**src/rtl/scan_pkg.sv**
```systemverilog
// scan_pkg: shared digit count, index type and all-off enable pattern for the display scan controller
package scan_pkg;
  localparam int NUM_DIGITS = 4;
  localparam int IDX_W = 2;
  localparam logic [NUM_DIGITS-1:0] DIGIT_OFF = 4'b1111;
  typedef enum logic [IDX_W-1:0] {DIG0, DIG1, DIG2, DIG3} digit_t;
endpackage

```
**src/rtl/refresh_prescaler.sv**
```systemverilog
// refresh_prescaler: slot timer counting 0..REFRESH_DIV-1; ports Clk, Reset_n, zero (count==0), tc (terminal count)
module refresh_prescaler #(
  parameter int REFRESH_DIV = 50000
) (
  input  logic Clk,
  input  logic Reset_n,
  output logic zero,
  output logic tc
);
  localparam int W = $clog2(REFRESH_DIV);
  logic [W-1:0] pcnt;
  assign zero = pcnt == '0;
  assign tc = pcnt == W'(REFRESH_DIV - 1);
  always_ff @(posedge Clk or negedge Reset_n)
    if (!Reset_n) pcnt <= '0;
    else pcnt <= tc ? '0 : pcnt + 1'b1;
endmodule

```
**src/rtl/display_scan_ctrl.sv**
```systemverilog
// display_scan_ctrl: 4-digit seven-segment scanner; in Clk, Reset_n, Value, Load, BlankLz; out Nibble, DigitSel (active low), FrameDone
module display_scan_ctrl
  import scan_pkg::*;
#(
  parameter int REFRESH_DIV = 50000
) (
  input  logic                  Clk,
  input  logic                  Reset_n,
  input  logic [15:0]           Value,
  input  logic                  Load,
  input  logic                  BlankLz,
  output logic [3:0]            Nibble,
  output logic [NUM_DIGITS-1:0] DigitSel,
  output logic                  FrameDone
);
  digit_t state, state_d;
  logic zero, tc, commit, pend_v, bl_q, blank;
  logic [15:0] disp, pend, upper;
  refresh_prescaler #(.REFRESH_DIV(REFRESH_DIV)) u_pre (
    .Clk(Clk),
    .Reset_n(Reset_n),
    .zero(zero),
    .tc(tc)
  );
  assign commit = tc && state == DIG3;
  always_ff @(posedge Clk or negedge Reset_n)
    if (!Reset_n) state <= DIG0;
    else state <= state_d;
  always_comb begin
    state_d = tc ? digit_t'(state + 1'b1) : state;
  end
  // A load landing on the commit edge bypasses the pending register.
  always_ff @(posedge Clk or negedge Reset_n)
    if (!Reset_n) begin
      disp <= '0;
      pend <= '0;
      pend_v <= 1'b0;
      bl_q <= 1'b0;
      FrameDone <= 1'b0;
    end else begin
      bl_q <= BlankLz;
      FrameDone <= commit;
      if (Load) pend <= Value;
      if (commit) begin
        disp <= Load ? Value : pend_v ? pend : disp;
        pend_v <= 1'b0;
      end else if (Load) pend_v <= 1'b1;
    end
  assign upper = disp >> {state, 2'b00};
  assign Nibble = upper[3:0];
  assign blank = bl_q && state != DIG0 && upper == '0;
  assign DigitSel = (zero || blank) ? DIGIT_OFF : ~(4'b0001 << state);
endmodule

```
**config.mk**
```make
export PLATFORM = ihp-sg13g2
export DESIGN_NAME = display_scan_ctrl
export DESIGN_NICKNAME = d
export VERILOG_FILES = /design/src/rtl/scan_pkg.sv /design/src/rtl/refresh_prescaler.sv /design/src/rtl/display_scan_ctrl.sv
export SDC_FILE = /design/constraint.sdc
export NUM_CORES = 1
export LEC_CHECK = 0
export ABC_AREA = 1
export BUFFER_PORTS_ARGS = -buffer_cell sg13g2_buf_1
export CAP_MARGIN = 0
export CORE_ASPECT_RATIO = 1.25
export CORE_UTILIZATION = 40
export CTS_CLUSTER_SIZE = 5
export DETAILED_ROUTE_END_ITERATION = 10
export GPL_TIMING_DRIVEN = 0
export SYNTH_ARGS = -nofsm -noshare
export SYNTH_HDL_FRONTEND = slang
export SYNTH_SLANG_ARGS = --single-unit
```
**constraint.sdc**
```tcl
create_clock -name Clk -period 3.5 [get_ports Clk]
set_input_delay 0.7 -clock Clk [delete_from_list [all_inputs] [get_ports Clk]]
set_output_delay 0.7 -clock Clk [all_outputs]
set_load 0.02 [all_outputs]
```
==> impl_metrics.yaml, run 1 <==
cells_and_area:
  final_nets: 349
  instances_no_fill: 330
  area_growth_syn_to_layout_pct: 10.36
  final_util: 0.4607
  drive_above_1_share: 0.03939
  final_area_sq_um: 4890
  n_antenna_cell: 0
outcome:
  outcome: "complete, no violations"
setup_path:
  crit_top_cell: "buf_1"
  start_kind: "flop"
  critPathMaxFanout: 8
  critical-path-slowest-cell: "nor2_1"
  cpPeakStageDelay_ns: 0.23
  crit_buf_inv: 4
  critPathKind: "flop to primary output"
  worstPathCellList: "buf_1 > buf_1 > inv_1 > nor2_1 > a22oi_1 > nand4_1 > nor4_1 > nor2b_1 > nand2_1 > buf_1"
  cp-end-kind: "primary output"
  crit_family: "simple AND/OR/NAND/NOR gates"
  cp.arrival_ns: 1.68
  worstPathRequired_ns: 2.80
cts:
  htreeDepth: 3
  insertion_delay_ns: 0.24
  clk_pin_slew_ns: 0.05
  cts_tree: "built"
  cts_root_buf: "buf_4"
  hold_buffers: 0
  cts_buffers: 9
  cts_setup_buffers: 0
  clock_path_buffers: 2
  cts.sinks: 53
  cts_resized: 0
timing:
  fmax_ghz: 0.4205
  worst_slew_margin_rel: 0.8711
  setup_tns_ns: 0
  worst_slew_pin_slew_ns: 0.3231
  finalHoldViolations: 0
  period_share: 0.6795
  skew_ns: 0.004652
  setup_violations: 0
  drv_fanout: 0
  drv_slew: 0
  fin_crit_ns: 2.378
  rsz0062_at_grt: "false"
global_routing:
  grt.total_usage: 0.05647
  grt_pass1_vias: 2021
  grt_pass1_wl_microns: 12250
  grt-ovfl-total: 0
  antenna_found_initial: 0
  grt_max_degree: 9
synth:
  synth.avg_cell_area_sq_um: 16.11
  yosysWarnings: 1
  synth_cells: 275
  synth_fp_nets: 295
  synth_area_sq_um: 4431
  yosysSeqAreaShare: 0.5860
  ys_types: 22
  synth-seq-cells: 53
power:
  finalPower_mw: 1.088
  power_density_nw_per_um2: 222.4
  p_leak_nw: 373.7
  vdd_drop_max_mv: 1.773
placement:
  dp.cells: 318
  gp_congestion: 0.4866
  io_buffers: 27
  hpwl_microns: 5932
  place_area_sq_um: 4743
floorplan:
  start_util: 0.4174
  dieArea_sq_um: 19720
  io_pins: 29
  die_height_microns: 152.7
  core.rowCount: 30
  core_area_sq_um: 10610
  taps: 0
  die_w_microns: 129.1
routing:
  num_vias: 1897
  antenna_left: 0
  post_drt_wl_per_cell_microns: 22.60
  drtIter0Drc: 112
  wl_microns: 7458
  vias_per_cell: 5.748
  route.detailed.drc: 0
  drt_first_pass_iters: 4
run:
  drv_cap: 0
hold_path:
  hp-class: "flop to flop"
[kinds of logic after synthesis]
| family | Yosys count | synth area share |
|---|---|---|
| and+or+nand+nor | 133 | 0.2580 |
| xor gates and xnor gates | 6 | 0.01966 |
| AOI/OAI and AO/OA | 35 | 0.07369 |
| buffers and inverters | 48 | 0.06266 |
| DFF | 53 | 0.5860 |
[cell usage after synthesis (all sizes together)]
| cell | n | share of area |
|---|---|---|
| inv | 39 | 0.048 |
| nor2 | 31 | 0.051 |
| and2 | 1 | 0.0020 |
| nand2 | 31 | 0.052 |
| nor3 | 11 | 0.027 |
| nor4 | 6 | 0.015 |
| or2 | 1 | 0.0020 |
| a22oi | 3 | 0.0073 |
| nand3b | 1 | 0.0029 |
| o21ai | 27 | 0.055 |
| xor2 | 3 | 0.0098 |
| nand3 | 8 | 0.016 |
| xnor2 | 3 | 0.0098 |
| nand4 | 5 | 0.012 |
| dfrbpq | 53 | 0.59 |
| nand2b | 34 | 0.070 |
| nor2b | 4 | 0.0082 |
| a21oi | 4 | 0.0082 |
| a21o | 1 | 0.0029 |
| buf | 9 | 0.015 |
[power breakdown]
part	switching [mW]	internal, mW	total [mW]
clock	0.127	0.0974	0.225
sequential	0.00232	0.820	0.822
combinational	0.0237	0.0168	0.0405
[metal layers]
metal	part of all wire	vias up	routed length, microns	track usage
Metal5	0	-	0	0
Metal4	0.021	0	153	0
Metal3	0.44	40	3255	0.08944
Metal2	0.54	827	4049	0.1409
Metal1	-	1030	-	-
[layout make-up]
cell class	count	area, sq um
inverters	39	212.3
clock inverters	3	16.33
clock buffers	9	130.6
flip-flops and latches	53	2596
multi-input cells	174	1557
fillers	653	5724
plain buffers	9	65.32
repair buffers	43	312.1
[worst paths after layout]
| kind | from | to | slack, ns | depth (start not counted) |
|---|---|---|---|---|
| worst max-delay path | state[0] | DigitSel[2] | 1.12 | 10 |
| worst max register to register | u_pre.pcnt[13] | disp[5] | 1.89 | 10 |
| max in group asynchronous | Reset_n | disp[15] | 2.21 | 4 |
| worst min register to register | u_pre.pcnt[0] | u_pre.pcnt[0] | 0.27 | 1 |
| min in group asynchronous | Reset_n | u_pre.pcnt[9] | 0.95 | 3 |
| worst min-delay path | u_pre.pcnt[0] | u_pre.pcnt[0] | 0.27 | 1 |
[registers in the layout, summed over array words and instances, names as in the netlist]
signal,flops
disp,16
pend,16
u_pre.pcnt,16
state,2
FrameDone,1
bl_q,1
pend_v,1
[placed cells by master, fill, tap and decap left out, types with 3 or more instances in the layout]
| master | n |
|---|---|
| inv_1 | 42 |
| nand2_1 | 30 |
| nor3_1 | 8 |
| nor3_2 | 3 |
| a22oi_1 | 3 |
| xnor2_1 | 3 |
| o21ai_1 | 27 |
| xor2_1 | 3 |
| nand2b_1 | 34 |
| nor2_1 | 31 |
| buf_1 | 52 |
| nand4_1 | 5 |
| nor4_1 | 6 |
| nand3_1 | 8 |
| buf_4 | 9 |
| nor2b_1 | 4 |
| a21oi_1 | 4 |
| dfrbpq_1 | 53 |
[stage by stage]
step           hold slack (ns)  setup WS, ns
2_1_floorplan           0.2486         1.715
3_3_place_gp            0.2625         1.291
3_5_place_dp            0.2647         1.389
4_1_cts                 0.2783         1.113
5_1_grt                 0.3015        0.9192
6_report                0.2715         1.122
Power figures use the tool's default switching activity.
==> run 2: changes to the inputs <==
==> constraint.sdc (replaced) <==
create_clock -name Clk -period 2.2 [get_ports Clk]
set_input_delay 0.44 -clock Clk [delete_from_list [all_inputs] [get_ports Clk]]
set_output_delay 0.44 -clock Clk [all_outputs]
set_load 0.02 [all_outputs]
==> run 2 against run 1 <==
First-iteration DRC count is 4.5% lower. Routed wire length hardly changed. Global-route usage stayed put. Non-clock buffer count stayed put. Die area stayed put. Clock-buffer cell count stayed put.
==> impl_metrics.yaml, run 2 (synthesized netlist as in run 1, its figures left out) <==
cts:
  clk_pin_slew_ns: 0.05
  htreeDepth: 3
  cts_tree: "built"
  cts_setup_buffers: 0
  cts_root_buf: "buf_4"
  clock_path_buffers: 2
  cts.sinks: 53
  cts_buffers: 9
  insertion_delay_ns: 0.24
  hold_buffers: 0
  cts_resized: 0
global_routing:
  grt-ovfl-total: 0
  grt_pass1_wl_microns: 12250
  grt.total_usage: 0.05647
  grt_pass1_vias: 2021
  antenna_found_initial: 0
  grt_max_degree: 9
floorplan:
  io_pins: 29
  die_height_microns: 152.7
  taps: 0
  core.rowCount: 30
  die_w_microns: 129.1
  dieArea_sq_um: 19720
  core_area_sq_um: 10610
  start_util: 0.4174
power:
  clkPwrFrac: 0.206
  power_frac_seq: 0.756
  vdd_drop_max_mv: 2.819
  p_switching_mw: 0.2430
  finalPower_mw: 1.729
  p_leak_nw: 372.8
  p_int_mw: 1.486
  p_comb_frac: 0.037
  power_density_nw_per_um2: 352.2
  netSwitchingFraction: 0.1405
setup_path:
  cp.arrival_ns: 1.56
  critPathMaxFanout: 8
  cp-end-kind: "primary output"
  r2r_slack_ns: 0.58
  critPathKind: "flop to primary output"
  worstPathRequired_ns: 1.76
  r2r_cells: 10
  start_kind: "flop"
timing:
  worst_slew_margin_rel: 0.8712
  rsz0062_at_grt: "false"
  period_share: 0.9092
  setup_violations: 0
  skew_ns: 0.004532
  drv_fanout: 0
  fin_hold_ws_ns: 0.2715
  worst_slew_pin_slew_ns: 0.3230
  drv_slew: 0
  setup_tns_ns: 0
  fin_crit_ns: 2.000
  finalHoldViolations: 0
  fmax_ghz: 0.4999
routing:
  routedLengthmetal2_microns: 4089
  drt_first_pass_iters: 4
  post_drt_wl_per_cell_microns: 22.60
  dr_wl_metal4_microns: 134
  route.detailed.drc: 0
  wl_microns: 7459
  antenna_left: 0
  num_vias: 1885
  vias_per_cell: 5.712
  metal3WireLength_microns: 3220
  drtIter0Drc: 107
cells_and_area:
  multi_input_area_sq_um: 1575
  drive_above_1_share: 0.05152
  seq_area_sq_um: 2596
  fillCellCount: 652
  layout_common_cells: "dfrbpq_1 (53), buf_1 (52), inv_1 (41)"
  area_growth_syn_to_layout_pct: 10.81
  final_nets: 349
  final_util: 0.4626
  n_antenna_cell: 0
  reg.largest.list: "disp: 16 flops, pend: 16 flops, u_pre.pcnt: 16 flops"
  final_common_cell: "dfrbpq_1"
hold_path:
  hp-class: "flop to flop"
  min_path_cells: 1
placement:
  gp_congestion: 0.4866
  hpwl_microns: 5932
  io_buffers: 27
outcome:
  outcome: "complete, no violations"
run:
  drv_cap: 0
-- run 2: per-layer routing --
metal,GRT usage,vias up,part of all wire
Metal1,-,1029,-
Metal2,0.1409,819,0.55
Metal3,0.08944,35,0.43
Metal4,0,2,0.018
Metal5,0,-,0.0020
-- run 2: final timing paths --
kind                                     start             to
max in group asynchronous              Reset_n       disp[15]
min in group asynchronous              Reset_n  u_pre.pcnt[9]
worst max-delay path                  state[0]    DigitSel[2]
worst min-delay path             u_pre.pcnt[0]  u_pre.pcnt[0]
worst max register to register  u_pre.pcnt[13]        disp[5]
worst min register to register   u_pre.pcnt[0]  u_pre.pcnt[0]
-- run 2: final cells by class --
class                           instances  share of cell area
Buffer                                  9             0.01330
Clock buffer                            9             0.02661
Clock inverter                          3            0.003326
Inverter                               39             0.04361
Multi-Input combinational cell        174              0.3208
Sequential cell                        53              0.5288
Timing Repair Buffer                   43             0.06356
-- run 2: power by group through the flow --
stage	Combinational (mW)	Sequential, mW	Clock (mW)
2_1_floorplan	0.0328	1.33	0
3_3_place_gp	0.0578	1.33	0
3_5_place_dp	0.0654	1.33	0
4_1_cts	0.0658	1.31	0.367
5_1_grt	0.0754	1.31	0.402
6_report	0.0644	1.31	0.357
-- run 2: metrics by stage --
step / cells / setup WS [ns] / cell area (sq um)
after floorplan: 275 / 0.6753 / 4431
after global routing: 330 / 0.02986 / 4910
after global placement: 302 / 0.2510 / 4627
final: 330 / 0.1997 / 4910
after detailed placement: 318 / 0.3490 / 4743
after CTS: 330 / 0.07271 / 4890
-- run 2: worst max-delay path: stages (launching register included) --
cell,delay [ns]
dfrbpq_1,0.18
buf_1,0.08
buf_1,0.15
inv_2,0.09
nor2_2,0.08
a22oi_1,0.13
nand4_1,0.16
nor4_2,0.16
nor2b_1,0.10
nand2_1,0.06
buf_1,0.13
==> run 3: changes to the inputs <==
--- a/config.mk
+++ b/config.mk
@@ -9,7 +9,7 @@
 export BUFFER_PORTS_ARGS = -buffer_cell sg13g2_buf_1
 export CAP_MARGIN = 0
 export CORE_ASPECT_RATIO = 1.25
-export CORE_UTILIZATION = 40
+export CORE_UTILIZATION = 35
 export CTS_CLUSTER_SIZE = 5
 export DETAILED_ROUTE_END_ITERATION = 10
 export GPL_TIMING_DRIVEN = 0
==> constraint.sdc (replaced) <==
create_clock -name Clk -period 2 [get_ports Clk]
set_input_delay 0.4 -clock Clk [delete_from_list [all_inputs] [get_ports Clk]]
set_output_delay 0.4 -clock Clk [all_outputs]
set_load 0.02 [all_outputs]
==> run 3 against run 2 <==
Combinational power rose by 11%. Register-to-register slack got worse by 0.18 ns. Clock-buffer cell count did not move. Clock skew about the same. Flip-flop and latch count stayed put. Final area is 0.18% higher. Clock power rose by 9.2%. Global-route usage down 0.54 points. Final cell count stayed put. Hold slack got worse by 0.029 ns. Total power rose by 9.9%. Largest cell class unchanged. Largest power group unchanged. Highest routed layer is now Metal4.
==> impl_metrics.yaml, run 3 (synthesized netlist as in run 1, its figures left out) <==
setup_path:
  start_kind: "flop"
  cp-end-kind: "primary output"
  cpPeakStageDelay_ns: 0.18
  reg2reg_to: "disp[0]"
  crit_path_start: "state[0]"
  cp.arrival_ns: 1.46
  critical-path-slowest-cell: "dfrbpq_1"
  critPathMaxFanout: 8
  r2r_slack_ns: 0.40
  crit_top_cell: "buf_2"
  timing.rr.start: "u_pre.pcnt[13]"
  r2r_cells: 10
  worstPathRequired_ns: 1.60
  critPathKind: "flop to primary output"
  worstPathCellList: "buf_1 > buf_2 > inv_2 > nor2_2 > a22oi_1 > nand4_1 > nor4_2 > nor2b_1 > nand2_1 > buf_2"
hold_path:
  min_to: "bl_q"
  min_path_cells: 1
  hp-class: "input port to flop"
  min_from: "BlankLz"
timing:
  fmax_ghz: 0.5375
  period_share: 0.9303
  drv_slew: 0
  skew_ns: 0.004549
  drv_fanout: 0
  worst_slew_pin_slew_ns: 0.3137
  setup_violations: 0
  fin_hold_ws_ns: 0.2429
  worst_slew_margin_rel: 0.8749
  rsz0062_at_grt: "true"
  setup_slack_ns: 0.1394
  fin_crit_ns: 1.861
  setup_tns_ns: 0
  finalHoldViolations: 0
floorplan:
  core_area_sq_um: 12130
  core.rowCount: 32
  die_w_microns: 135.6
  start_util: 0.3651
  taps: 0
  dieArea_sq_um: 21810
  io_pins: 29
  die_height_microns: 160.8
cells_and_area:
  final_nets: 349
  area_growth_syn_to_layout_pct: 11.02
  layout_common_cells: "dfrbpq_1 (53), buf_1 (47), inv_1 (41)"
  drive_above_1_share: 0.06667
  fillCellCount: 767
  final_area_sq_um: 4919
  final_util: 0.4054
  reg.largest.list: "disp: 16 flops, pend: 16 flops, u_pre.pcnt: 16 flops"
  instances_no_fill: 330
  final_common_cell: "dfrbpq_1"
  n_antenna_cell: 0
global_routing:
  grt-ovfl-total: 0
  antenna_found_initial: 0
  grt_pass1_wl_microns: 12430
  grt_pass1_vias: 2033
  grt_max_degree: 9
  grt.total_usage: 0.05103
cts:
  cts_root_buf: "buf_4"
  insertion_delay_ns: 0.24
  cts_tree: "built"
  cts.sinks: 53
  cts_buffers: 9
  htreeDepth: 3
  clock_path_buffers: 2
  clk_pin_slew_ns: 0.05
placement:
  place_ws_ns: 0.2157
  io_buffers: 27
  place_area_sq_um: 4736
  hpwl_microns: 6045
  gp_congestion: 0.5245
  dp.cells: 317
routing:
  drtIter0Drc: 150
  post_drt_wl_per_cell_microns: 23.02
  num_vias: 1898
  drt_first_pass_iters: 4
  antenna_left: 0
  vias_per_cell: 5.752
  route.detailed.drc: 0
  wl_microns: 7595
outcome:
  outcome: "complete, no violations"
power:
  p_leak_nw: 469.6
  power_density_nw_per_um2: 386.5
  vdd_drop_max_mv: 3.438
  finalPower_mw: 1.901
run:
  drv_cap: 0
## run 3: final cells by class
| cell class | instances | area (sq um) | area share |
|---|---|---|---|
| Multi-Input combinational cell | 174 | 1575 | 0.3202 |
| Clock inverter | 3 | 16.33 | 0.003320 |
| Buffer | 9 | 65.32 | 0.01328 |
| Clock buffer | 9 | 130.6 | 0.02656 |
| Timing Repair Buffer | 43 | 321.1 | 0.06529 |
| Inverter | 39 | 214.1 | 0.04353 |
| Sequential cell | 53 | 2596 | 0.5279 |
## run 3: how the worst max path moves through the flow
stage          slack, ns       endpoint  cells after the start
6_report            0.14    DigitSel[2]                     10
5_1_grt            -0.02    DigitSel[2]                     11
4_1_cts             0.02    DigitSel[2]                      9
3_5_place_dp        0.22    DigitSel[2]                     10
3_3_place_gp        0.09  u_pre.pcnt[0]                      1
2_1_floorplan       0.52    DigitSel[0]                      7
## run 3: worst max-delay path: cells and delay by family, from the launching register on
kind,cells,cell delay [ns]
flops,1,0.18
simple gates,5,0.55
compound gates,1,0.12
buf+inv,4,0.38
## run 3: power by group
group          total (mW)  switching, mW  internal (mW)
Clock               0.390          0.220          0.170
Combinational      0.0716         0.0425         0.0290
Sequential           1.44        0.00441           1.43
Total                1.90          0.266           1.63
## run 3: what timing repair did
| action | 4_1_cts | 5_1_grt |
|---|---|---|
| setup buffers | 0 | 1 |
| hold buffers | 0 | 0 |
| gates resized for setup | 2 | 7 |
| endpoints found under the setup margin | 4 | 4 |
| pin swaps | 0 | 2 |
| cloned | 0 | 0 |
## run 3: metal layers
metal   up-vias  track usage  wire (microns)
Metal2      841       0.1233            3985
Metal1     1027            -               -
Metal3       30      0.08422            3431
Metal4        0            0             178
Metal5        -            0               0
